===== config.mk =====
export PLATFORM = asap7
export DESIGN_NAME = fib
export DESIGN_NICKNAME = d
export VERILOG_FILES = /design/src/rtl/fib.sv
export SDC_FILE = /design/constraint.sdc
export NUM_CORES = 2
export LEC_CHECK = 0
export BUFFER_PORTS_ARGS = -buffer_cell BUFx3_ASAP7_75t_R
export CAP_MARGIN = 20
export CORE_ASPECT_RATIO = 1.2
export CORE_UTILIZATION = 54
export CORNER = BC
export CTS_BUF_LIST = BUFx8_ASAP7_75t_R BUFx16f_ASAP7_75t_R
export DETAILED_ROUTE_END_ITERATION = 16
export PLACE_DENSITY_LB_ADDON = 0.2
export SETUP_SLACK_MARGIN = 2.0
export SLEW_MARGIN = 20
export SYNTH_ARGS = -nofsm -noshare
export SYNTH_HDL_FRONTEND = slang
export SYNTH_SLANG_ARGS = --single-unit

===== constraint.sdc =====
# times in ps, capacitances in fF
create_clock -name clk -period 490 [get_ports clk]
set_input_delay 0 -clock clk [delete_from_list [all_inputs] [get_ports clk]]
set_output_delay 0 -clock clk [all_outputs]
set_load 2 [all_outputs]

===== src/rtl/fib.sv =====
// Forwarding Information Base for the NDN router.
// Holds a small table of MSB-aligned name prefixes. The PIT can request a
// longest-prefix-match lookup, which scans one entry per clock. Incoming
// data packets are held until the PIT accepts or rejects them. Accepted
// prefixes are learned into the table and forwarded back to the PIT.
module fib #(
   parameter int NUM_ENTRIES = 8
) (
   input  logic        clk,
   input  logic        rst,
   input  logic [63:0] pit_in_prefix,
   input  logic [5:0]  pit_in_len,
   input  logic        fib_out_bit,
   input  logic        start_send_to_pit,
   input  logic        rejected,
   input  logic [5:0]  data_in_len,
   input  logic [63:0] data_in_prefix,
   input  logic        data_ready,
   input  logic [7:0]  data_in,
   output logic [5:0]  pit_out_len,
   output logic [63:0] pit_out_prefix,
   output logic        prefix_ready,
   output logic [7:0]  out_data,
   output logic [63:0] longest_matching_prefix,
   output logic [5:0]  longest_matching_prefix_len,
   output logic        ready_for_data,
   output logic        clk_out
);

   localparam int IDX_W = $clog2(NUM_ENTRIES);

   typedef enum logic [1:0] {
      IDLE,
      LOOKUP,
      WAIT_DECISION,
      SEND
   } state_t;

   state_t state;
   state_t state_next;

   // Table storage: one valid bit, prefix and length per entry
   logic [NUM_ENTRIES-1:0] entry_valid;
   logic [63:0]            entry_prefix [NUM_ENTRIES];
   logic [5:0]             entry_len    [NUM_ENTRIES];
   logic [IDX_W-1:0]       repl_ptr;

   // Lookup context
   logic [63:0]            query_prefix;
   logic [5:0]             query_len;
   logic [IDX_W-1:0]       lookup_idx;
   logic [63:0]            best_prefix;
   logic [5:0]             best_len;

   // Pending data packet context
   logic [63:0]            pkt_prefix;
   logic [5:0]             pkt_len;

   // Derived combinational signals
   logic                   lookup_last;
   logic                   cur_match;
   logic [63:0]            cand_prefix;
   logic [5:0]             cand_len;
   logic [63:0]            pkt_masked;
   logic                   dup_found;
   logic                   free_found;
   logic [IDX_W-1:0]       free_idx;
   logic                   accept;
   logic                   insert_en;

   // Top-len bits set; a length of 0 yields an empty mask
   function automatic logic [63:0] len_mask(input logic [5:0] len);
      return ~({64{1'b1}} >> len);
   endfunction

   assign clk_out        = clk;
   assign ready_for_data = (state == IDLE);
   assign lookup_last    = (lookup_idx == IDX_W'(NUM_ENTRIES - 1));
   assign accept         = (state == WAIT_DECISION) && !rejected && start_send_to_pit;
   assign insert_en      = accept && (pkt_len != 6'd0) && !dup_found;

   // Evaluate the entry under the scan index against the query and fold it into the running best
   always_comb begin
      cur_match   = 1'b0;
      cand_prefix = best_prefix;
      cand_len    = best_len;
      if (entry_valid[lookup_idx]
          && (entry_len[lookup_idx] != 6'd0)
          && (entry_len[lookup_idx] <= query_len)
          && ((query_prefix & len_mask(entry_len[lookup_idx])) == entry_prefix[lookup_idx])) begin
         cur_match = 1'b1;
      end
      if (cur_match && (entry_len[lookup_idx] > best_len)) begin
         cand_prefix = entry_prefix[lookup_idx];
         cand_len    = entry_len[lookup_idx];
      end
   end

   // Search the table for a duplicate of the pending prefix and for the lowest free slot
   always_comb begin
      pkt_masked = pkt_prefix & len_mask(pkt_len);
      dup_found  = 1'b0;
      free_found = 1'b0;
      free_idx   = '0;
      for (int i = 0; i < NUM_ENTRIES; i++) begin
         if (!entry_valid[i] && !free_found) begin
            free_found = 1'b1;
            free_idx   = IDX_W'(i);
         end
         if (entry_valid[i] && (entry_prefix[i] == pkt_masked) && (entry_len[i] == pkt_len)) begin
            dup_found = 1'b1;
         end
      end
   end

   // State register
   always_ff @(posedge clk) begin
      if (rst) begin
         state <= IDLE;
      end else begin
         state <= state_next;
      end
   end

   // Next-state logic; a lookup request beats a data packet, a reject beats an accept
   always_comb begin
      state_next = state;
      case (state)
         IDLE: begin
            if (fib_out_bit) begin
               state_next = LOOKUP;
            end else if (data_ready) begin
               state_next = WAIT_DECISION;
            end
         end
         LOOKUP: begin
            if (lookup_last) begin
               state_next = IDLE;
            end
         end
         WAIT_DECISION: begin
            if (rejected) begin
               state_next = IDLE;
            end else if (start_send_to_pit) begin
               state_next = SEND;
            end
         end
         SEND: begin
            state_next = IDLE;
         end
         default: begin
            state_next = IDLE;
         end
      endcase
   end

   // Table update: learn accepted prefixes, filling free slots before round-robin replacement
   always_ff @(posedge clk) begin
      if (rst) begin
         entry_valid <= '0;
         repl_ptr    <= '0;
      end else if (insert_en) begin
         if (free_found) begin
            entry_valid[free_idx]  <= 1'b1;
            entry_prefix[free_idx] <= pkt_masked;
            entry_len[free_idx]    <= pkt_len;
         end else begin
            entry_valid[repl_ptr]  <= 1'b1;
            entry_prefix[repl_ptr] <= pkt_masked;
            entry_len[repl_ptr]    <= pkt_len;
            repl_ptr               <= repl_ptr + 1'b1;
         end
      end
   end

   // Request capture, lookup scan and the registered result/forwarding outputs
   always_ff @(posedge clk) begin
      if (rst) begin
         query_prefix                <= '0;
         query_len                   <= '0;
         lookup_idx                  <= '0;
         best_prefix                 <= '0;
         best_len                    <= '0;
         pkt_prefix                  <= '0;
         pkt_len                     <= '0;
         pit_out_prefix              <= '0;
         pit_out_len                 <= '0;
         out_data                    <= '0;
         prefix_ready                <= 1'b0;
         longest_matching_prefix     <= '0;
         longest_matching_prefix_len <= '0;
      end else begin
         prefix_ready <= 1'b0;
         case (state)
            IDLE: begin
               if (fib_out_bit) begin
                  query_prefix <= pit_in_prefix;
                  query_len    <= pit_in_len;
                  best_prefix  <= '0;
                  best_len     <= '0;
                  lookup_idx   <= '0;
               end else if (data_ready) begin
                  pkt_prefix <= data_in_prefix;
                  pkt_len    <= data_in_len;
               end
            end
            LOOKUP: begin
               best_prefix <= cand_prefix;
               best_len    <= cand_len;
               lookup_idx  <= lookup_idx + 1'b1;
               if (lookup_last) begin
                  longest_matching_prefix     <= cand_prefix;
                  longest_matching_prefix_len <= cand_len;
               end
            end
            WAIT_DECISION: begin
               if (accept) begin
                  pit_out_prefix <= pkt_masked;
                  pit_out_len    <= pkt_len;
                  out_data       <= data_in;
                  prefix_ready   <= 1'b1;
               end
            end
            default: begin
            end
         endcase
      end
   end

endmodule


==> flow_summary.toml <==
[run_status]
status = "complete, but fails checks"
violations = "negative setup slack"

[critical_path]
required_ps = 579
cp.arrival_ps = 615
cpMostUsedCell = "BUFx6f"
startpoint_type = "flip-flop"
r2r-end = "longest_matching_prefix[17]"
critPathMaxStageDelay_ps = 54
crit_fanout = 53
critical_path_class = "flip-flop to flip-flop"
ff2ff_path_depth = 16
crit_chain = "BUFx6f -> BUFx10 -> NAND2x2 -> OA21x2 -> AO32x1 -> AOI211x1 -> NAND2x1 -> OA211x2 -> OA222x2 -> AND5x1 -> AND4x1 -> AND4x2 -> BUFx6f -> BUFx12f -> AND2x2 -> OA31x2"
r2r_slack_ps = -35
end_kind = "flip-flop"
critPathSlowestCell = "DFFHQNx3"

[synthesis]
yosys.cell_count.top_type = "DFFHQNx1"
syn-cell-area_um2 = 773
netlist.top_cell.by_area = "DFFHQNx1"
synth_top_area_frac = 0.350
syn-instance-count = 5972
ys_ff_latch = 927
ys_dominant_reg_cell = "DFFHQNx1"
synth_warnings = 1
ys_top_cells_by_area = "DFFHQNx1, NAND2x1, OA211x2"
ys_seq_area_frac = 0.350
async_flop_share = 0
syn_avg_cell_area_um2 = 0.129
yosysUniqueCellTypes = 56
syn-num-nets = 6126
yosys-top-cells-count = "DFFHQNx1, NAND2x1, INVx1, OA21x2, OA211x2"

[floorplan]
fp-row-count = 153
dieHeight_um = 43.4
die-area_um2 = 1590
die_x_um = 36.5
initial_core_util = 0.542
num_io_pins = 305
design.core.area_um2 = 1430

[global_routing]
use_m3 = 0.445
grt.busiest_layer = "M3"
grt_pass1_wl_um = 40500
grt_overflow = 0
grt_max_degree = 128
use_m4 = 0.0774
first_global_vias = 57928
grt_util_m2 = 0.415
grt_usage = 0.217

[power]
power.density_nw_per_um2 = 8020
leakagePower_nw = 701
peakVddDrop_mv = 4.57

[timing]
setup_tns_ps = -4725
post-route-min-period_ps = 525
max_freq_mhz = 1900
setup_viol = 413
slew_headroom = 0.260
clock_skew_ps = 13.2
period_share = 1.07
tightest_slew_ps = 237
drv_slew = 0
finalHoldViolCount = 0
rsz0062_at_grt = "true"
worst_slack_ps = -35.2

[min_path]
hold_class = "primary input to flip-flop"
worst_hold_path.endpoint = "out_data[2]"
hold_depth = 10
min_from = "data_in[2]"

[route]
drt_iter0_drc = 1983
vias = 69349
wl_um = 30500
ant_nets = 0
via_per_inst = 8.77
drc = 0
wl_per_cell_um = 3.86
firstDrtPassIters = 5

[job]
cap_violations = 0

[place]
detailed_place_hpwl_um = 20900
place_congestion = 0.735
dp.cells = 6542
portBuffers = 301

[finish]
layout.cells.non_filler = 7905
nNetsFinal = 7640
syn_to_final_growth_pct = 20.7
drive_above_1_share = 0.511
diodes = 0

[cts]
clkTransAtPathRegs_ps = 18
clock_latency_ps = 106
cts_tree = "done"
[metrics by stage]
step                      total power [W]  area [µm²]  worst slack (ps)  hold slack, ps   util
after floorplan                   0.00458         773              67.2            11.1      -
after global placement            0.00498         812             0.909            10.7  0.570
after detailed placement          0.00498         812             0.459            10.7  0.570
after CTS                         0.00732         921              5.55          0.0838  0.646
after global routing              0.00755         933             -25.2            7.73  0.655
final                             0.00749         933             -35.2            10.7  0.655
[what timing repair did]
| action | 4_1_cts | 5_1_grt |
|---|---|---|
| gates cloned | 0 | 10 |
| setup buffers | 0 | 55 |
| pin swaps | 0 | 17 |
| hold buffers | 1207 | 0 |
| gates resized for setup | 4 | 90 |
| hold endpoints to repair | 319 | 0 |
| setup endpoints to repair | 50 | 566 |
[cells by family (layout without fill, tap and decap cells)]
kind of cell / after synthesis / after routing / synth area share
AOI/OAI and AO/OA: 1803 / 1803 / 0.270
buffers and inverters: 1043 / 2592 / 0.0858
and+or+nand+nor: 1798 / 1799 / 0.212
other: 1 / 1 / 0.0000566
DFF: 927 / 927 / 0.350
xor gates and xnor gates: 393 / 393 / 0.0816
adders and majority gates: 7 / 7 / 0.00119
[power by group]
part           switching, W  internal, W
registers          0.000158      0.00303
clock network       0.00111      0.00112
logic               0.00102      0.00105
[registers in the layout, summed over array words and instances, names as in the netlist, named ones only]
| name | count |
|---|---|
| entry_prefix | 504 |
| best_prefix | 64 |
| longest_matching_prefix | 64 |
| pit_out_prefix | 63 |
| pkt_prefix | 63 |
| query_prefix | 63 |
| entry_len | 48 |
| entry_valid | 8 |
| out_data | 8 |
| best_len | 6 |
| longest_matching_prefix_len | 6 |
| pit_out_len | 6 |
| pkt_len | 6 |
| query_len | 6 |
| lookup_idx | 3 |
| repl_ptr | 3 |
| state | 2 |
| prefix_ready | 1 |
[final cells by class]
cell class	instances	area, µm²
clock buffer	67	19.1
clock inverter	23	2.13
fill	6676	492
inverter	527	23.4
multi-input combinational	4002	438
sequential	927	270
tap	383	11.2
tie	1	0.0437
timing repair buffer	1975	169
[worst max-delay path, delay by kind of cell, from the launching register on]
family | cells | cell delay [ps]
AO/OA/AOI/OAI | 6 | 129
buffers and inverters | 4 | 90
AND/OR/NAND/NOR | 6 | 164
flip-flops | 1 | 54
[cells in the final DEF (no fill, tap or decap), types with 90 or more instances in the layout]
master    count
AND2x2      101
AND4x1       90
AO21x1      354
BUFx2      1208
BUFx3       579
BUFx6f      155
DFFHQNx1    920
INVx1       530
NAND2x1     797
NOR2x1      302
OA211x2     491
OA21x2      525
OR3x1       175
XNOR2x2     324
[worst max-delay path by stage]
stage / start / endpoint / cells past startpoint
after floorplan: pkt_len[5] / entry_len[2][1] / 17
after global placement: flip-flop / longest_matching_prefix[36] / 18
after detailed placement: flip-flop / longest_matching_prefix[36] / 18
after CTS: flip-flop / longest_matching_prefix[47] / 16
after global routing: flip-flop / longest_matching_prefix[11] / 16
final: flip-flop / longest_matching_prefix[17] / 16
[layer usage]
metal / wire length [µm] / vias up
M5: 2870 / 86
M1: - / 23451
M4: 4470 / 1482
M2: 8420 / 37005
M7: 180 / -
M3: 14500 / 7282
M6: 90 / 43
No activity file was read; power rests on OpenSTA's default activity.
